This run uses the IHP SG13G2 PDK with a modified .lib file. The gates' delay, capacitance and power values were changed, so the results differ from those of the original IHP SG13G2. The other PDK files (.lef, .gds, wire RC) are unchanged.

**config.mk**
```make
export PLATFORM = ihp-sg13g2
export DESIGN_NAME = program_loader
export DESIGN_NICKNAME = d
export VERILOG_FILES = /design/src/rtl/ppu_pkg.sv /design/src/rtl/byte_packer.sv /design/src/rtl/program_loader.sv
export SDC_FILE = /design/constraint.sdc
export NUM_CORES = 1
export LEC_CHECK = 0
export ABC_AREA = 1
export CAP_MARGIN = 0
export CORE_ASPECT_RATIO = 1.25
export CORE_MARGIN = 17
export CORE_UTILIZATION = 30
export DETAILED_ROUTE_END_ITERATION = 16
export DONT_BUFFER_PORTS = 1
export GPL_ROUTABILITY_DRIVEN = 0
export LIB_FILES = /design/modified/sg13g2_stdcell_typ_1p20V_25C.lib
export PLACE_DENSITY = 0.5
export SYNTH_ARGS = -nofsm -noshare
export SYNTH_HDL_FRONTEND = slang
export SYNTH_SLANG_ARGS = --single-unit
```
**constraint.sdc**
```tcl
create_clock -name clk -period 1.2 [get_ports clk]
set_clock_uncertainty 0.1 [all_clocks]
set_input_delay 0.18 -clock clk [delete_from_list [all_inputs] [get_ports clk]]
set_output_delay 0.18 -clock clk [all_outputs]
set_load 0.05 [all_outputs]
```
**src/rtl/ppu_pkg.sv**
```systemverilog
// rtl/ppu_pkg.sv - shared constants and state encoding for the program loader
package ppu_pkg;

    localparam int WORD_BYTES = 4;

    localparam logic [2:0] ST_IDLE    = 3'd0;
    localparam logic [2:0] ST_LOAD    = 3'd1;
    localparam logic [2:0] ST_WRITE   = 3'd2;
    localparam logic [2:0] ST_RELEASE = 3'd3;
    localparam logic [2:0] ST_DONE    = 3'd4;
    localparam logic [2:0] ST_ERR     = 3'd5;

    typedef enum logic [2:0] {
        IDLE    = ST_IDLE,
        LOAD    = ST_LOAD,
        WRITE   = ST_WRITE,
        RELEASE = ST_RELEASE,
        DONE    = ST_DONE,
        ERR     = ST_ERR
    } state_t;

endpackage

```
**src/rtl/byte_packer.sv**
```systemverilog
// rtl/byte_packer.sv - shifts accepted bytes into a big-endian 32-bit word
module byte_packer
    import ppu_pkg::*;
(
    input  logic        clk,
    input  logic        reset,
    input  logic        clear,
    input  logic        in_valid,
    input  logic [7:0]  in_data,
    output logic [31:0] word,
    output logic        word_done
);

    logic [1:0]  idx_q;
    logic [31:0] word_q;

    // The byte arriving now completes the word when three are already held.
    assign word_done = in_valid && (idx_q == 2'(WORD_BYTES - 1));
    assign word      = word_q;

    // Shift left so the first byte of a group ends up in bits 31:24; clear drops a partial word.
    always_ff @(posedge clk or negedge reset) begin
        if (!reset) begin
            idx_q  <= 2'd0;
            word_q <= 32'd0;
        end else if (clear) begin
            idx_q  <= 2'd0;
        end else if (in_valid) begin
            word_q <= {word_q[23:0], in_data};
            idx_q  <= idx_q + 2'd1;
        end
    end

endmodule

```
**src/rtl/program_loader.sv**
```systemverilog
// rtl/program_loader.sv - streams a byte image into memory as words, then releases the CPU
module program_loader
    import ppu_pkg::*;
#(
    parameter int ADDR_W      = 9,
    parameter int RELEASE_CYC = 4
) (
    input  logic              clk,
    input  logic              reset,
    input  logic              start,
    input  logic              abort,
    input  logic [ADDR_W-1:0] base_addr,
    input  logic [ADDR_W:0]   byte_count,
    input  logic              s_valid,
    input  logic [7:0]        s_data,
    output logic              s_ready,
    output logic              mem_we,
    output logic [ADDR_W-1:0] mem_addr,
    output logic [31:0]       mem_wdata,
    output logic              cpu_reset,
    output logic              busy,
    output logic              done,
    output logic              err,
    output logic [7:0]        checksum
);

    localparam int                REL_W     = (RELEASE_CYC > 1) ? $clog2(RELEASE_CYC) : 1;
    localparam logic [REL_W-1:0]  REL_LAST  = REL_W'(RELEASE_CYC - 1);
    localparam logic [ADDR_W+1:0] MEM_BYTES = {2'b01, {ADDR_W{1'b0}}};
    localparam logic [ADDR_W:0]   WORD_CNT  = (ADDR_W+1)'(WORD_BYTES);
    localparam logic [ADDR_W-1:0] WORD_STEP = ADDR_W'(WORD_BYTES);

    state_t            state;
    state_t            state_nx;
    logic [ADDR_W-1:0] addr_q;
    logic [ADDR_W:0]   rem_q;
    logic [7:0]        csum_q;
    logic              cpu_reset_q;
    logic [REL_W-1:0]  rel_cnt;

    logic [ADDR_W+1:0] end_addr;
    logic              req_bad;
    logic              start_ok;
    logic              load_go;
    logic              abort_hit;
    logic              accept;
    logic              word_done;
    logic              last_word;
    logic              rel_last;

    // Two extra bits so base+count cannot wrap while checking against the memory size.
    assign end_addr  = (ADDR_W+2)'(base_addr) + (ADDR_W+2)'(byte_count);
    assign req_bad   = (byte_count == '0) || (byte_count[1:0] != 2'b00) ||
                       (base_addr[1:0] != 2'b00) || (end_addr > MEM_BYTES);
    assign start_ok  = start && ((state == IDLE) || (state == DONE) || (state == ERR));
    assign load_go   = start_ok && !req_bad;
    assign abort_hit = abort && ((state == LOAD) || (state == WRITE));
    // Abort wins over a byte offered in the same cycle.
    assign accept    = (state == LOAD) && s_valid && !abort;
    assign last_word = (rem_q == WORD_CNT);
    assign rel_last  = (rel_cnt == REL_LAST);

    assign mem_addr  = addr_q;
    assign checksum  = csum_q;
    assign cpu_reset = cpu_reset_q;

    byte_packer u_packer (
        .clk       (clk),
        .reset     (reset),
        .clear     (load_go || abort_hit),
        .in_valid  (accept),
        .in_data   (s_data),
        .word      (mem_wdata),
        .word_done (word_done)
    );

    // State register.
    always_ff @(posedge clk or negedge reset) begin
        if (!reset) begin
            state <= IDLE;
        end else begin
            state <= state_nx;
        end
    end

    // Next-state and state-decoded outputs.
    always_comb begin
        state_nx = state;
        s_ready  = 1'b0;
        mem_we   = 1'b0;
        busy     = 1'b0;
        done     = 1'b0;
        err      = 1'b0;
        case (state)
            IDLE, DONE, ERR: begin
                done = (state == DONE);
                err  = (state == ERR);
                if (start) begin
                    state_nx = req_bad ? ERR : LOAD;
                end
            end
            LOAD: begin
                s_ready = 1'b1;
                busy    = 1'b1;
                if (abort) begin
                    state_nx = IDLE;
                end else if (word_done) begin
                    state_nx = WRITE;
                end
            end
            WRITE: begin
                busy   = 1'b1;
                mem_we = !abort;
                if (abort) begin
                    state_nx = IDLE;
                end else begin
                    state_nx = last_word ? RELEASE : LOAD;
                end
            end
            RELEASE: begin
                busy = 1'b1;
                if (rel_last) begin
                    state_nx = DONE;
                end
            end
            default: begin
                state_nx = IDLE;
            end
        endcase
    end

    // Address/count bookkeeping, checksum, release timer and the CPU reset flop.
    always_ff @(posedge clk or negedge reset) begin
        if (!reset) begin
            addr_q      <= '0;
            rem_q       <= '0;
            csum_q      <= 8'd0;
            cpu_reset_q <= 1'b1;
            rel_cnt     <= '0;
        end else begin
            if (load_go) begin
                addr_q      <= base_addr;
                rem_q       <= byte_count;
                csum_q      <= 8'd0;
                cpu_reset_q <= 1'b1;
            end
            if (accept) begin
                csum_q <= csum_q ^ s_data;
            end
            if ((state == WRITE) && !abort) begin
                addr_q <= addr_q + WORD_STEP;
                rem_q  <= rem_q - WORD_CNT;
            end
            if (abort_hit) begin
                cpu_reset_q <= 1'b1;
            end
            if (state == RELEASE) begin
                if (rel_last) begin
                    rel_cnt     <= '0;
                    cpu_reset_q <= 1'b0;
                end else begin
                    rel_cnt <= rel_cnt + 1'b1;
                end
            end else begin
                rel_cnt <= '0;
            end
        end
    end

endmodule
```
**ihp-sg13g2_excerpts/config.mk**
```make
# Some lines of ihp-sg13g2/config.mk
# The design's config.mk overrides what is set with ?=.
export DONT_USE_CELLS += \
sg13g2_lgcp_1 \
sg13g2_sighold \
sg13g2_slgcp_1 \
sg13g2_dfrbp_2
export CORE_MARGIN ?= 17.5
export PLACE_DENSITY ?= 0.65
export MIN_ROUTING_LAYER    ?= Metal2
export MAX_ROUTING_LAYER    ?= Metal5
```
**ihp-sg13g2_excerpts/tech.lef**
```lef
# Some lines of ihp-sg13g2/lef/sg13g2_tech.lef
LAYER Metal1
  TYPE ROUTING ;
  DIRECTION HORIZONTAL ;
  PITCH 0.42 ;
  WIDTH 0.16 ;
END Metal1
LAYER Metal2
  TYPE ROUTING ;
  DIRECTION VERTICAL ;
  PITCH 0.48 ;
  WIDTH 0.20 ;
END Metal2
LAYER Metal3
  TYPE ROUTING ;
  DIRECTION HORIZONTAL ;
  PITCH 0.42 ;
  WIDTH 0.20 ;
END Metal3
LAYER Metal4
  TYPE ROUTING ;
  DIRECTION VERTICAL ;
  PITCH 0.48 ;
  WIDTH 0.20 ;
END Metal4
LAYER Metal5
  TYPE ROUTING ;
  DIRECTION HORIZONTAL ;
  PITCH 0.42 ;
  WIDTH 0.20 ;
END Metal5
# Some lines of ihp-sg13g2/lef/sg13g2_stdcell.lef
SITE CoreSite
  CLASS CORE ;
  SIZE 0.48 BY 3.78 ;
END CoreSite
```
**ihp-sg13g2_excerpts/setRC.tcl**
```tcl
# Some lines of ihp-sg13g2/setRC.tcl
# kohm/um and pF/um, for estimates until the routed wires are extracted.
set_layer_rc -layer Metal2 -resistance 2.53519E-03 -capacitance 1.69121E-04
set_layer_rc -layer Metal3 -resistance 1.54329E-03 -capacitance 1.82832E-04
set_layer_rc -layer Metal4 -resistance 6.31424E-04 -capacitance 1.66454E-04
set_layer_rc -layer Metal5 -resistance 6.84051E-04 -capacitance 8.57431E-05
set_wire_rc -signal -resistance 2.07259E-03 -capacitance 1.73072E-04
set_wire_rc -clock -resistance 2.48603E-03 -capacitance 1.44812E-04
```
**ihp-sg13g2_excerpts/modified/cells.lib**
```liberty
/* Modified .lib (not the original IHP SG13G2 values) */
/* Excerpt of the modified library that the flow read. It holds, for a selection of cell families,
   the type with the most instances after synthesis of run 1. It also covers part of the worst setup
   path after synthesis of run 1. Some of that path's arcs have their delay table, with only the
   index points near the path's slews and loads. The other tables are samples, cut to their first
   index points. Everything else is left out. */
/* /design/modified/sg13g2_stdcell_typ_1p20V_25C.lib (modified) */
library (sg13g2_stdcell_typ_1p20V_25C) {
  delay_model : table_lookup;
  capacitive_load_unit (1,pf);
  leakage_power_unit : "1pW";
  time_unit : "1ns";
  voltage_unit : "1V";
  nom_voltage : 1.2;
  power_lut_template (POWER_7x7ds1) {
    variable_1 : input_transition_time;
    variable_2 : total_output_net_capacitance;
  }
  lu_table_template (TIMING_DELAY_7x7ds1) {
    variable_1 : input_net_transition;
    variable_2 : total_output_net_capacitance;
  }
  power_lut_template (passive_POWER_7x1ds1) {
    variable_1 : input_transition_time;
  }
  cell (sg13g2_a21oi_1) {
    area : 9.072;
    cell_leakage_power : 50.3699;
    pin (Y) {
      direction : "output";
      function : "!((A1*A2)+B1)";
      timing () {
        related_pin : "A1";
        timing_sense : negative_unate;
        timing_type : combinational;
        cell_rise (TIMING_DELAY_7x7ds1) {
          index_1 ("0.0186, 0.0966");
          index_2 ("0.001, 0.0234");
          values ( \
            "0.0314298, 0.119731", \
            "0.048674, 0.141479" \
          );
        }
      }
    }
    pin (A1) {
      direction : "input";
      capacitance : 0.00388796;
    }
    pin (A2) {
      direction : "input";
      capacitance : 0.00393384;
    }
    pin (B1) {
      direction : "input";
      capacitance : 0.00371299;
    }
  }
  cell (sg13g2_and2_1) {
    area : 9.072;
    cell_leakage_power : 52.2918;
    pin (X) {
      direction : "output";
      function : "(A*B)";
      timing () {
        related_pin : "A";
        timing_sense : positive_unate;
        timing_type : combinational;
        cell_rise (TIMING_DELAY_7x7ds1) {
          index_1 ("0.0186, 0.0966");
          index_2 ("0.001, 0.0234");
          values ( \
            "0.0629826, 0.128328", \
            "0.0935628, 0.159833" \
          );
        }
      }
    }
    pin (A) {
      direction : "input";
      capacitance : 0.00231373;
    }
    pin (B) {
      direction : "input";
      capacitance : 0.00230787;
    }
  }
  cell (sg13g2_buf_2) {
    area : 9.072;
    cell_leakage_power : 121.635;
    pin (X) {
      direction : "output";
      function : "A";
      timing () {
        related_pin : "A";
        timing_sense : positive_unate;
        timing_type : combinational;
        cell_rise (TIMING_DELAY_7x7ds1) {
          index_1 ("0.0186, 0.0966");
          index_2 ("0.001, 0.0468");
          values ( \
            "0.0532649, 0.119892", \
            "0.088833, 0.156487" \
          );
        }
      }
    }
    pin (A) {
      direction : "input";
      capacitance : 0.00335265;
    }
  }
  cell (sg13g2_dfrbpq_1) {
    area : 48.9888;
    cell_leakage_power : 418.623;
    pin (Q) {
      direction : "output";
      function : "IQ";
      timing () {
        related_pin : "CLK";
        timing_sense : non_unate;
        timing_type : rising_edge;
        cell_rise (TIMING_DELAY_7x7ds1) {
          index_1 ("0.0186, 0.0966");
          index_2 ("0.001, 0.0234, 0.039");
          values ( \
            "0.0828454, 0.117425, 0.140382", \
            "0.102758, 0.137642, 0.160661" \
          );
        }
      }
    }
    pin (CLK) {
      direction : "input";
      capacitance : 0.00282507;
      internal_power () {
        rise_power (passive_POWER_7x1ds1) {
          index_1 ("0.0186, 0.0966, 0.174");
          values ( \
            "0.0149132, 0.0143917, 0.0144273" \
          );
        }
      }
    }
    pin (D) {
      direction : "input";
      capacitance : 0.00144801;
    }
    pin (RESET_B) {
      direction : "input";
      capacitance : 0.00518839;
    }
    ff (IQ,IQN) {
      clear : "RESET_B'";
      clocked_on : "CLK";
      next_state : "D";
    }
  }
  cell (sg13g2_inv_1) {
    area : 5.4432;
    cell_leakage_power : 27.0914;
    pin (Y) {
      direction : "output";
      function : "!(A)";
      timing () {
        related_pin : "A";
        timing_sense : negative_unate;
        timing_type : combinational;
        cell_fall (TIMING_DELAY_7x7ds1) {
          index_1 ("0.0186, 0.0966");
          index_2 ("0.001, 0.0234");
          values ( \
            "0.0157082, 0.0569971", \
            "0.0313505, 0.0931015" \
          );
        }
      }
      internal_power () {
        related_pin : "A";
        rise_power (POWER_7x7ds1) {
          index_1 ("0.0186, 0.0966, 0.174");
          index_2 ("0.001, 0.0234, 0.039");
          values ( \
            "0.00163984, 0.00210873, 0.00210228", \
            "0.00163935, 0.00184772, 0.00193051", \
            "0.00183751, 0.00178756, 0.00183758" \
          );
        }
      }
    }
    pin (A) {
      direction : "input";
      capacitance : 0.00384238;
    }
  }
  cell (sg13g2_mux2_1) {
    area : 18.144;
    cell_leakage_power : 150.267;
    pin (X) {
      direction : "output";
      function : "(!S*A0)+(S*A1)";
      timing () {
        related_pin : "A0";
        timing_sense : positive_unate;
        timing_type : combinational;
        cell_rise (TIMING_DELAY_7x7ds1) {
          index_1 ("0.0186, 0.0966, 0.174");
          index_2 ("0.001, 0.0234, 0.039");
          values ( \
            "0.0482127, 0.0913093, 0.118398", \
            "0.0698852, 0.113185, 0.140333", \
            "0.0846331, 0.128478, 0.155713" \
          );
        }
      }
    }
    pin (A0) {
      direction : "input";
      capacitance : 0.00289177;
    }
    pin (A1) {
      direction : "input";
      capacitance : 0.00299999;
    }
    pin (S) {
      direction : "input";
      capacitance : 0.00525232;
    }
  }
  cell (sg13g2_nand2_1) {
    area : 7.2576;
    cell_leakage_power : 34.1232;
    pin (Y) {
      direction : "output";
      function : "!(A*B)";
      timing () {
        related_pin : "A";
        timing_sense : negative_unate;
        timing_type : combinational;
        cell_rise (TIMING_DELAY_7x7ds1) {
          index_1 ("0.0186, 0.0966");
          index_2 ("0.001, 0.0234");
          values ( \
            "0.0165841, 0.063408", \
            "0.0319051, 0.0945445" \
          );
        }
      }
    }
    pin (A) {
      direction : "input";
      capacitance : 0.00323224;
    }
    pin (B) {
      direction : "input";
      capacitance : 0.00333549;
    }
  }
  cell (sg13g2_nor2_1) {
    area : 7.2576;
    cell_leakage_power : 60.5342;
    pin (Y) {
      direction : "output";
      function : "!(A+B)";
      timing () {
        related_pin : "A";
        timing_sense : negative_unate;
        timing_type : combinational;
        cell_rise (TIMING_DELAY_7x7ds1) {
          index_1 ("0.0186, 0.0966");
          index_2 ("0.001, 0.0234");
          values ( \
            "0.0226519, 0.0933752", \
            "0.0354297, 0.110182" \
          );
        }
      }
      internal_power () {
        related_pin : "B";
        rise_power (POWER_7x7ds1) {
          index_1 ("0.0186, 0.0966");
          index_2 ("0.001, 0.0234");
          values ( \
            "0.00255497, 0.00303285", \
            "0.00245955, 0.00274313" \
          );
        }
      }
    }
    pin (A) {
      direction : "input";
      capacitance : 0.00285824;
    }
    pin (B) {
      direction : "input";
      capacitance : 0.00274392;
    }
  }
  cell (sg13g2_nor2b_1) {
    area : 9.072;
    pin (Y) {
      direction : "output";
      function : "!(A+!B_N)";
      timing () {
        related_pin : "B_N";
        timing_sense : positive_unate;
        timing_type : combinational;
        cell_rise (TIMING_DELAY_7x7ds1) {
          index_1 ("0.0186, 0.0966");
          index_2 ("0.001, 0.0234, 0.039");
          values ( \
            "0.0388209, 0.109727, 0.158217", \
            "0.0569317, 0.127972, 0.17661" \
          );
        }
      }
    }
    pin (A) {
      direction : "input";
      capacitance : 0.00274807;
    }
    pin (B_N) {
      direction : "input";
      capacitance : 0.00212997;
    }
  }
  cell (sg13g2_nor3_2) {
    area : 16.3296;
    pin (Y) {
      direction : "output";
      function : "!(A+B+C)";
      timing () {
        related_pin : "C";
        timing_sense : negative_unate;
        timing_type : combinational;
        cell_rise (TIMING_DELAY_7x7ds1) {
          index_1 ("0.0186, 0.0966");
          index_2 ("0.001, 0.0468");
          values ( \
            "0.0250009, 0.136904", \
            "0.0375448, 0.152733" \
          );
        }
      }
    }
    pin (A) {
      direction : "input";
      capacitance : 0.00541411;
    }
    pin (B) {
      direction : "input";
      capacitance : 0.00540669;
    }
    pin (C) {
      direction : "input";
      capacitance : 0.00523754;
    }
  }
  cell (sg13g2_o21ai_1) {
    area : 9.072;
    cell_leakage_power : 50.656;
    pin (Y) {
      direction : "output";
      function : "!((A1+A2)*B1)";
      timing () {
        related_pin : "A1";
        timing_sense : negative_unate;
        timing_type : combinational;
        cell_rise (TIMING_DELAY_7x7ds1) {
          index_1 ("0.0186, 0.0966, 0.174");
          index_2 ("0.001, 0.0234, 0.039");
          values ( \
            "0.0554784, 0.18561, 0.274717", \
            "0.0791391, 0.212507, 0.301848", \
            "0.0945237, 0.235525, 0.325193" \
          );
        }
      }
    }
    pin (A1) {
      direction : "input";
      capacitance : 0.00333783;
    }
    pin (A2) {
      direction : "input";
      capacitance : 0.00330719;
    }
    pin (B1) {
      direction : "input";
      capacitance : 0.00317753;
    }
  }
  cell (sg13g2_xnor2_1) {
    area : 14.5152;
    cell_leakage_power : 83.7498;
    pin (Y) {
      direction : "output";
      function : "!(A^B)";
      timing () {
        related_pin : "A";
        timing_sense : non_unate;
        timing_type : combinational;
        cell_rise (TIMING_DELAY_7x7ds1) {
          index_1 ("0.0186, 0.0966, 0.174");
          index_2 ("0.001, 0.0234");
          values ( \
            "0.0310058, 0.106257", \
            "0.0467045, 0.124592", \
            "0.0564569, 0.140429" \
          );
        }
      }
    }
    pin (A) {
      direction : "input";
      capacitance : 0.00668993;
    }
    pin (B) {
      direction : "input";
      capacitance : 0.00605509;
    }
  }
}
```
Results with the modified .lib:
### Use of the excerpt's cells after synthesis of run 1

Cells by type
* inv_1: number 79, total area 430.0 µm²
* nor2_1: number 76, total area 551.6 µm²
* dfrbpq_1: number 67, total area 3282.2 µm²
* a21oi_1: number 39, total area 353.8 µm²
* nor2b_1: number 38, total area 344.7 µm²
* nand2_1: number 30, total area 217.7 µm²
* mux2_1: number 18, total area 326.6 µm²
* xnor2_1: number 15, total area 217.7 µm²
* o21ai_1: number 10, total area 90.7 µm²
* buf_2: number 8, total area 72.6 µm²
* nor3_2: number 2, total area 32.7 µm²
* and2_1: number 1, total area 9.1 µm²
* other types (10): number 57, total area 557.0 µm²
* all cells: number 440, total area 6486.5 µm²

### Cell delays on the worst setup path before layout of run 1

OpenSTA, ideal clock, no wires.

* path kind: input-to-reg
* arrival at the input port: 0.1800 ns

Arc by arc
* nor2b_1: pins B_N -> Y, edge in and out rise -> rise, input transition 0.0000 ns, fanout 1, load capacitance 0.0022 pF, arc delay 0.0382 ns
* nor2b_1: pins B_N -> Y, edge in and out rise -> rise, input transition 0.0200 ns, fanout 2, load capacitance 0.0093 pF, arc delay 0.0654 ns
* nor2b_2: pins A -> Y, edge in and out rise -> fall, input transition 0.0521 ns, fanout 2, load capacitance 0.0087 pF, arc delay 0.0214 ns
* nor2b_1: pins A -> Y, edge in and out fall -> rise, input transition 0.0169 ns, fanout 1, load capacitance 0.0055 pF, arc delay 0.0331 ns
* nor2b_2: pins A -> Y, edge in and out rise -> fall, input transition 0.0346 ns, fanout 2, load capacitance 0.0112 pF, arc delay 0.0204 ns
* nor2b_2: pins A -> Y, edge in and out fall -> rise, input transition 0.0189 ns, fanout 2, load capacitance 0.0056 pF, arc delay 0.0240 ns
* nor2b_1: pins A -> Y, edge in and out rise -> fall, input transition 0.0231 ns, fanout 2, load capacitance 0.0054 pF, arc delay 0.0181 ns
* nor2b_1: pins A -> Y, edge in and out fall -> rise, input transition 0.0168 ns, fanout 1, load capacitance 0.0055 pF, arc delay 0.0331 ns
* nor2b_2: pins A -> Y, edge in and out rise -> fall, input transition 0.0345 ns, fanout 2, load capacitance 0.0112 pF, arc delay 0.0204 ns
* nor2b_2: pins A -> Y, edge in and out fall -> rise, input transition 0.0191 ns, fanout 3, load capacitance 0.0110 pF, arc delay 0.0327 ns
* nor2_1: pins B -> Y, edge in and out rise -> fall, input transition 0.0345 ns, fanout 1, load capacitance 0.0027 pF, arc delay 0.0165 ns
* nor2b_1: pins A -> Y, edge in and out fall -> rise, input transition 0.0128 ns, fanout 1, load capacitance 0.0028 pF, arc delay 0.0239 ns
* nor2_1: pins B -> Y, edge in and out rise -> fall, input transition 0.0230 ns, fanout 1, load capacitance 0.0026 pF, arc delay 0.0146 ns
* nor3_1: pins C -> Y, edge in and out fall -> rise, input transition 0.0129 ns, fanout 1, load capacitance 0.0028 pF, arc delay 0.0375 ns
* nor2_1: pins B -> Y, edge in and out rise -> fall, input transition 0.0407 ns, fanout 2, load capacitance 0.0078 pF, arc delay 0.0247 ns
* nor3_2: pins C -> Y, edge in and out fall -> rise, input transition 0.0190 ns, fanout 4, load capacitance 0.0157 pF, arc delay 0.0610 ns
* buf_2: pins A -> X, edge in and out rise -> rise, input transition 0.0724 ns, fanout 10, load capacitance 0.0280 pF, arc delay 0.1174 ns
* nor3_1: pins C -> Y, edge in and out rise -> fall, input transition 0.0652 ns, fanout 1, load capacitance 0.0029 pF, arc delay 0.0234 ns
* nor2_1: pins A -> Y, edge in and out fall -> rise, input transition 0.0374 ns, fanout 1, load capacitance 0.0039 pF, arc delay 0.0351 ns
* inv_1: pins A -> Y, edge in and out rise -> fall, input transition 0.0284 ns, fanout 1, load capacitance 0.0015 pF, arc delay 0.0186 ns

* data arrival time: 0.8594 ns
* data required time: 1.0394 ns
* path slack: 0.1800 ns

Results with the modified .lib:
==> qor.txt, run 1 <==
outcome -> finished, violations left
failing checks -> negative hold slack, max-fanout violations
DP Wirelength -> 9590 um
layout cell share with drive strength beyond 1 -> 6.84%
Metal4 WL -> 147 um
Rel. slew slack -> 85.1%
worst slew pin tran -> 374 ps
largest net degree at the start of global routing -> 68
sequential share of the synthesized area -> 50.6%
leakage -> 0.380 uW
# nets final -> 533
Hold Crit Class -> primary input to async pin
Num CTS Buffers -> 17
CTS sink count -> 67
Inserted Diodes -> 0
CTS max path bufs -> 2
Die ar. -> 32800 um2
Synth Cell Area -> 6490 um2
Filler Cell Count -> 1321
Horiz. Die Dim -> 166 um
final WL -> 12800 um
# setup viols final -> 0
Setup crit end kind -> output pin
Vias -> 2828
Mapped Cells -> 440
Hold-fix buffers, CTS -> 27
RR Endpoint -> checksum[3]
crit-path max FO -> 6
Setup TNS -> 0 ps
Final Util -> 38.2%
Top Metal Used -> Metal4
maximum vdd drop -> 7.39 mV
Synth Flop Type -> dfrbpq_1
DR iter-0 viols -> 110
Placement Rows -> 42
R2R Path Start -> state[0]
# DRC -> 0
Final Critical Period -> 1110 ps
htree depth -> 4
P per Cell Area -> 1580 nW/um2
initial core utilization -> 31.2%
final hold vios -> 67
drt wl/cell -> 25.0 um
first-pass iteration count of the detailed router -> 4
Routed Metal3 length -> 6080 um
most common cell after layout, fill and taps aside -> inv_1
CP peak stage delay -> 170 ps
CP required -> 920 ps
DRT antenna net count -> 0
R2R setup slack -> 200 ps
PortBufs -> 0
Fmax -> 900 MHz
global-route wire length before repair -> 19600 um
Overflow after GRT -> 0
root buf cell -> buf_8
n_taps -> 0
most frequent cells in the layout -> inv_1 (79), nor2_1 (76), dfrbpq_1 (67)
Area Overhead vs Synth -> 22.4%
via-per-instance ratio -> 5.52
CP Data Arrival Time -> 830 ps
post-synth net total -> 472
Tot GR Track Use -> 5.37%
Final period util -> 92.6%
max-slew violation count -> 0
Crit-path slowest cell -> buf_4
number of global-route vias before repair -> 2868
Synth Register Bits -> 67
Max Cap Violations -> 0
Min Hold Slack -> -173 ps
Buf/Inv on CP -> 2
Clk Latency, worst-skew pair -> 310 ps
Crit Path Category -> register to output pin
CP delay by family, top -> buffers and inverters
Mean Syn Cell Area -> 14.7 um2
max-fanout violation count -> 1
CTS tree -> built
Metal2 WL -> 6570 um
I/O Pins -> 87
Multi-input gate area -> 2650 um2
post-synth cell types -> 22
register area -> 3280 um2
chip height -> 198 um
CP startpoint kind -> register
Yosys warnings -> 1
FF-to-FF path depth -> 11
Clock transition at path regs -> 30 ps
initial antenna violation count -> 0
CP Cell Sequence -> inv_1, nand3_1, nor2_1, buf_4
unrepaired setup endpoints after global routing -> no
core area -> 20800 um2
==> layer usage <==
layer / global-route usage [%] / vias to the layer above
Metal1: - / 1572
Metal2: 12.7 / 1236
Metal3: 9.09 / 20
Metal4: 0 / 0
Metal5: 0 / -
==> through the flow <==
stage | area [um2] | hold WS, ps | std cells | setup WS (ps) | power (uW)
6_report | 7940 | -173 | 512 | 89.0 | 12500
5_1_grt | 7940 | -191 | 512 | 17.1 | 13000
4_1_cts | 7950 | -173 | 513 | 36.3 | 12600
3_5_place_dp | 6670 | 34.7 | 456 | 9.67 | 9170
3_3_place_gp | 6670 | 34.2 | 456 | 38.0 | 9150
2_1_floorplan | 6490 | 27.6 | 440 | 180 | 8670
==> sequential cells by signal, summed over array words and instances, names as in the netlist <==
register        cells
checksum            8
cpu_reset           1
mem_addr            9
rel_cnt             2
rem_q              10
state               3
u_packer.idx_q      2
u_packer.word      32
==> worst max path at each step <==
| stage | startpoint | end | slack [ps] | depth (start not counted) |
|---|---|---|---|---|
| detailed placement | byte_count[0] | mem_addr[3] | 10 | 21 |
| CTS | state[2] | mem_we | 40 | 4 |
| global placement | base_addr[0] | mem_addr[3] | 40 | 17 |
| floorplan | base_addr[0] | rem_q[7] | 180 | 20 |
| global route | state[2] | mem_we | 20 | 4 |
| finish | state[2] | mem_we | 90 | 4 |
==> worst register-to-register path, stage by stage, from the launching register on <==
cell	delay [ps]
dfrbpq_1	100
inv_1	50
nor2_1	60
nand2_1	80
nor2_1	70
inv_1	30
nor2_1	90
inv_2	60
buf_1	140
nor2b_1	70
xnor2_1	50
nor2_1	40
==> timing repair <==
item / CTS / global route
setup buffers: 0 / 0
gates cloned: 0 / 0
endpoints found under the setup margin: 1 / 3
gates resized for setup: 1 / 1
hold endpoints to repair: 104 / 67
==> area by class of cell <==
class,count,area share (%)
Multi-Input combinational cell,280,33.4
Clock buffer,30,10.6
Inverter,80,5.51
Timing Repair Buffer,55,9.16
Sequential cell,67,41.3
==> kinds of logic after synthesis <==
| kind of cell | Yosys count | synth area share [%] |
|---|---|---|
| compound gates | 49 | 6.85 |
| xor+xnor | 17 | 3.80 |
| buf+inv | 93 | 8.53 |
| flops | 67 | 50.6 |
| mux | 18 | 5.03 |
| simple gates | 196 | 25.2 |
==> power breakdown <==
part | switching [uW] | internal, uW | total, uW
combinational | 915 | 811 | 1730
sequential | 1600 | 5820 | 7420
clock | 922 | 2440 | 3360
total | 3440 | 9080 | 12500
==> synthesized netlist by cell type, types with 2 or more instances <==
master     n  area [um2]
nor3_1    33         299
mux2_1    18         327
nor4_1     4        43.5
nor2_1    76         552
xor2_1     2        29.0
inv_1     79         430
xnor2_1   15         218
nor3_2     2        32.7
dfrbpq_1  67        3280
buf_1      4        29.0
nand4_1    2        21.8
nor2b_1   38         345
nand3_1    3        27.2
nand2_1   30         218
nor2b_2    6        76.2
o21ai_1   10        90.7
buf_2      8        72.6
a21oi_1   39         354
No activity file was read; power rests on OpenSTA's default activity.
==> run 2, diff against run 1 <==
--- a/config.mk
+++ b/config.mk
@@ -5,7 +5,6 @@
 export SDC_FILE = /design/constraint.sdc
 export NUM_CORES = 1
 export LEC_CHECK = 0
-export ABC_AREA = 1
 export CAP_MARGIN = 0
 export CORE_ASPECT_RATIO = 1.25
 export CORE_MARGIN = 17
@@ -14,7 +13,8 @@
 export DONT_BUFFER_PORTS = 1
 export GPL_ROUTABILITY_DRIVEN = 0
 export LIB_FILES = /design/modified/sg13g2_stdcell_typ_1p20V_25C.lib
-export PLACE_DENSITY = 0.5
+export PLACE_DENSITY = 0.49
 export SYNTH_ARGS = -nofsm -noshare
 export SYNTH_HDL_FRONTEND = slang
+export SYNTH_HIERARCHICAL = 1
 export SYNTH_SLANG_ARGS = --single-unit
Results with the modified .lib:
==> run 2 against run 1 <==
Final area rose by 0.78%. Largest power group unchanged. Clock-buffer cell count did not move. Synthesized cell count fell by 16%. Sequential power fell by 5.1%. Via count fell by 1.7%. Setup slack got worse by 22 ps. Register-to-register slack got worse by 50 ps. The flow still finishes with violations (negative hold slack, max-fanout violations). Total power fell by 4.7%. Synthesized area rose by 3.1%. Cell count fell by 12%. Global-route usage barely moved. Combinational power fell by 11%.
==> qor.txt, run 2 <==
outcome -> finished, violations left
failing checks -> negative hold slack, max-fanout violations
max-slew violation count -> 0
Final Critical Period -> 1130 ps
Crit Path Category -> register to output pin
Final period util -> 94.4%
Overflow after GRT -> 0
Buf/Inv on CP -> 2
most frequent cells in the layout -> dfrbpq_1 (67), buf_1 (40), mux2_1 (37)
post-synth net total -> 401
Largest register FFs -> 32
CP Launch Point -> state[1]
first-pass iteration count of the detailed router -> 4
RR Endpoint -> mem_addr[8]
CP Cell Sequence -> buf_1, inv_1, and3_2
Mapped Cells -> 369
Rel. slew slack -> 87.0%
Pint -> 8840 uW
Max Cap Violations -> 0
chip height -> 201 um
via-per-instance ratio -> 6.19
core area -> 21600 um2
Yosys warnings -> 4
R2R Path Start -> state[0]
# nets final -> 470
Synth Register Bits -> 67
Reg power frac -> 59.0%
maximum vdd drop -> 14.1 mV
Synth Cell Area -> 6690 um2
Sw Share -> 25.9%
PortBufs -> 0
ranking of synthesized cells by area -> dfrbpq_1 (49%), mux2_1 (10%), o21ai_1 (4.5%)
Metal4 WL -> 208 um
P per Cell Area -> 1490 nW/um2
CTS tree -> built
final WL -> 12800 um
Crit-path slowest cell -> and3_2
Routed Metal3 length -> 5790 um
drt wl/cell -> 28.5 um
I/O Pins -> 87
worst slew pin tran -> 325 ps
Hold Crit Class -> primary input to async pin
Inserted Diodes -> 0
Num CTS Buffers -> 17
Clock power frac -> 28.1%
FF-to-FF path depth -> 8
CTS sink count -> 67
Synth top area share -> 49.1%
Horiz. Die Dim -> 168 um
Hold-fix buffers, CTS -> 25
number of global-route vias before repair -> 2888
Die ar. -> 33700 um2
# DRC -> 0
R2R setup slack -> 150 ps
CTS max path bufs -> 2
Non-Filler Instances -> 449
layout cell share with drive strength beyond 1 -> 9.58%
CP delay by family, top -> simple AND/OR/NAND/NOR gates
htree depth -> 4
NetSw -> 3090 uW
global-route wire length before repair -> 20000 um
Setup crit end kind -> output pin
Vias -> 2780
CP Data Arrival Time -> 850 ps
Metal2 WL -> 6800 um
post-synth cell types -> 34
Area Overhead vs Synth -> 19.6%
DRT antenna net count -> 0
Synth area leader -> dfrbpq_1
Placed Instances -> 395
most common cell after layout, fill and taps aside -> dfrbpq_1
Placement Rows -> 43
sequential share of the synthesized area -> 49.1%
Fmax -> 883 MHz
root buf cell -> buf_8
Crit path depth -> 3
Mean Syn Cell Area -> 18.1 um2
largest net degree at the start of global routing -> 68
initial antenna violation count -> 0
Comb pwr share -> 12.9%
DR iter-0 viols -> 93
commonest cells in the netlist -> dfrbpq_1 (67), mux2_1 (37), o21ai_1 (33)
leakage -> 0.399 uW
Clk Latency, worst-skew pair -> 310 ps
crit-path max FO -> 6
CP required -> 920 ps
Synth Flop Type -> dfrbpq_1
CP peak stage delay -> 230 ps
Clock transition at path regs -> 30 ps
Min Hold Slack -> -172 ps
unrepaired setup endpoints after global routing -> no
Critical Path Sink -> err
n_taps -> 0
DP Wirelength -> 9820 um
max-fanout violation count -> 1
Tot GR Track Use -> 5.38%
final hold vios -> 67
initial core utilization -> 31.0%
# Post-CTS Setup Buffers -> 0
# setup viols final -> 0
CP startpoint kind -> register
most common cell in the synthesized netlist -> dfrbpq_1
run 2: changes by cell type in the layout (fill, tap and decap cells not counted), moves of 8 or more:
cell / previous run / this run
inv_1: 79 / 13
nor2_1: 76 / 31
nor3_1: 33 / 6
o21ai_1: 10 / 33
a21oi_1: 39 / 20
mux2_1: 18 / 37
and2_1: 1 / 13
nor2b_1: 38 / 26
mux2_2: 0 / 9
xor2_1: 2 / 10
run 2: logic make-up (layout without fill, tap and decap cells):
| family | Yosys count | count (layout) | synth area share [%] |
|---|---|---|---|
| compound gates | 68 | 68 | 10.0 |
| mux | 46 | 46 | 12.7 |
| buf+inv | 25 | 105 | 4.88 |
| xor+xnor | 18 | 18 | 3.91 |
| simple gates | 145 | 145 | 19.4 |
| flops | 67 | 67 | 49.1 |
run 2: metrics by stage:
step	instance area [um2]	util, %	setup slack, ps	TNS (ps)	total power (uW)
after floorplan	6690	-	-290	-9900	8250
after global placement	6760	31.3	-182	-7530	8560
after detailed placement	6760	31.3	-175	-7430	8590
after CTS	8000	37.0	9.90	0	12000
after global routing	8000	37.0	9.26	0	12400
final	8000	37.0	66.9	0	11900
run 2: area by class of cell:
class	instances	area [um2]
Clock buffer	30	844
Timing Repair Buffer	60	708
Multi-Input combinational cell	277	3080
Inverter	15	85.3
Sequential cell	67	3280
Fill cell	1362	13600
run 2: power by group through the flow:
stage | Sequential (uW) | Combinational, uW | Clock, uW
6_report | 7040 | 1540 | 3350
4_1_cts | 7080 | 1550 | 3410
3_5_place_dp | 7110 | 1480 | 0
2_1_floorplan | 6910 | 1350 | 0
5_1_grt | 7140 | 1690 | 3520
3_3_place_gp | 7100 | 1460 | 0
run 2: worst min-delay path by stage:
stage / startpoint / cells after the start / endpoint / slack [ps]
after CTS: reset / 0 / u_packer/word[28] / -170
after global placement: rel_cnt[0] / 1 / rel_cnt[0] / 40
after floorplan: rel_cnt[0] / 1 / rel_cnt[0] / 30
after detailed placement: rem_q[1] / 1 / rem_q[1] / 40
final: reset / 0 / u_packer/word[28] / -170
after global routing: reset / 0 / u_packer/word[20] / -170
run 2: repair_timing:
| item | CTS | global route |
|---|---|---|
| resized for setup | 1 | 2 |
| endpoints found under the hold margin | 102 | 67 |
| endpoints found under the setup margin | 1 | 2 |
run 2: layer usage:
| layer | vias to the layer above | global-route usage, % | part of all wire [%] |
|---|---|---|---|
| Metal5 | - | 0 | 0 |
| Metal4 | 0 | 0 | 1.6 |
| Metal3 | 45 | 8.32 | 45 |
| Metal2 | 1249 | 14.0 | 53 |
| Metal1 | 1486 | - | - |
==> run 3, diff against run 2 <==
--- a/config.mk
+++ b/config.mk
@@ -9,11 +9,11 @@
 export CORE_ASPECT_RATIO = 1.25
 export CORE_MARGIN = 17
 export CORE_UTILIZATION = 30
+export CTS_CLUSTER_DIAMETER = 120
 export DETAILED_ROUTE_END_ITERATION = 16
 export DONT_BUFFER_PORTS = 1
 export GPL_ROUTABILITY_DRIVEN = 0
 export LIB_FILES = /design/modified/sg13g2_stdcell_typ_1p20V_25C.lib
-export PLACE_DENSITY = 0.49
 export SYNTH_ARGS = -nofsm -noshare
 export SYNTH_HDL_FRONTEND = slang
 export SYNTH_HIERARCHICAL = 1
Results with the modified .lib:
==> run 3 against run 2 <==
The flow still finishes with violations (negative hold slack, max-fanout violations). Die area unchanged. Cell count increased by 0.67%. Worst hold slack got worse by 2.0 ps. Total power increased by 0.65%. Fmax about the same. First-iteration DRC count increased by 32%. Combinational power increased by 5%. Critical endpoint is now done. Largest cell class unchanged.
==> qor.txt, run 3 (same netlist as run 2, synthesis figures left out) <==
CTS max path bufs -> 2
CP required -> 920 ps
maximum vdd drop -> 9.88 mV
DR iter-0 viols -> 123
global-route wire length before repair -> 20700 um
final WL -> 13000 um
DRT antenna net count -> 0
P per Cell Area -> 1490 nW/um2
Fmax -> 882 MHz
initial core utilization -> 31.0%
Tot GR Track Use -> 5.49%
Rel. slew slack -> 87.1%
worst slew pin tran -> 323 ps
I/O Pins -> 87
Die ar. -> 33700 um2
Largest register FFs -> 32
Filler Cell Count -> 1327
Clock power frac -> 28.0%
Vias -> 2823
layout cell share with drive strength beyond 1 -> 10.2%
Horiz. Die Dim -> 168 um
n_taps -> 0
DP Wirelength -> 9460 um
Area Overhead vs Synth -> 20.6%
Setup crit end kind -> output pin
# DRC -> 0
CTS tree -> built
crit-path max FO -> 6
Metal2 WL -> 6920 um
outcome -> finished, violations left
Placement Rows -> 43
Routed Metal3 length -> 5890 um
unrepaired setup endpoints after global routing -> no
leakage -> 0.401 uW
Hold Crit Class -> primary input to async pin
Crit Path Category -> register to output pin
largest net degree at the start of global routing -> 68
Overflow after GRT -> 0
max-slew violation count -> 0
htree depth -> 4
first-pass iteration count of the detailed router -> 4
Max Cap Violations -> 0
most common cell after layout, fill and taps aside -> dfrbpq_1
Pint -> 8850 uW
Num CTS Buffers -> 17
via-per-instance ratio -> 6.25
Metal4 WL -> 235 um
Comb pwr share -> 13.5%
# nets final -> 473
Sw Share -> 26.3%
failing checks -> negative hold slack, max-fanout violations
drt wl/cell -> 28.9 um
initial antenna violation count -> 0
Final Critical Period -> 1130 ps
Clock transition at path regs -> 30 ps
NetSw -> 3150 uW
# Post-CTS Setup Buffers -> 0
core area -> 21600 um2
PortBufs -> 0
Final Util -> 37.3%
CP startpoint kind -> register
root buf cell -> buf_8
CTS sink count -> 67
number of global-route vias before repair -> 2918
Hold-fix buffers, CTS -> 27
# setup viols final -> 0
Min Hold Slack -> -174 ps
Final period util -> 94.5%
final hold vios -> 67
Reg power frac -> 58.5%
most frequent cells in the layout -> dfrbpq_1 (67), buf_1 (38), mux2_1 (37)
Tot Pwr -> 12000 uW
chip height -> 201 um
Clk Latency, worst-skew pair -> 310 ps
Inserted Diodes -> 0
max-fanout violation count -> 1
CP Data Arrival Time -> 850 ps
## run 3: metal layers
metal,share of wire [%],vias up,GRT usage (%)
Metal4,1.8,0,0
Metal5,0,-,0
Metal1,-,1498,-
Metal3,45,46,8.57
Metal2,53,1279,14.1
## run 3: power groups by stage
stage	logic [uW]	clock network, uW	registers (uW)
4_1_cts	1610	3410	7030
5_1_grt	1770	3530	7120
2_1_floorplan	1350	0	6910
3_5_place_dp	1540	0	7070
3_3_place_gp	1500	0	7050
6_report	1620	3360	7020
## run 3: what timing repair did
action / CTS / global route
setup endpoints to repair: 1 / 2
resized for setup: 2 / 5
endpoints found under the hold margin: 103 / 67
## run 3: worst paths after layout
check	depth (start not counted)	endpoint	startpoint	slack, ps
max	3	done	state[1]	70
min	0	u_packer/word[11]	reset	-170
max reg2reg	8	mem_addr[8]	state[0]	160
min reg2reg	1	rem_q[1]	rem_q[1]	40
max in group asynchronous	0	mem_addr[8]	reset	1130
min in group clk	3	state[0]	abort	10
## run 3: layout make-up
| type | instances | area (um2) | area share, % |
|---|---|---|---|
| clock buffer | 30 | 844 | 10.5 |
| inverter | 15 | 83.5 | 1.03 |
| multi-input combinational | 277 | 3090 | 38.3 |
| sequential | 67 | 3280 | 40.7 |
| timing repair buffer | 63 | 773 | 9.58 |
## run 3: metrics by stage
step           hold slack, ps  cell area [um2]  setup WS (ps)  setup TNS, ps  std cells
6_report                 -174             8070           66.0              0        452
2_1_floorplan            29.7             6690           -290          -9900        369
3_5_place_dp             37.9             6760           -169          -6570        395
4_1_cts                  -157             8050           7.45              0        452
5_1_grt                  -190             8070           3.04              0        452
3_3_place_gp             35.3             6760           -161          -5990        395
## run 3: worst max-delay path: stages, from the launching register on
cell	delay, ps
dfrbpq_1	120
buf_1	120
nor2_1	80
and2_1	240
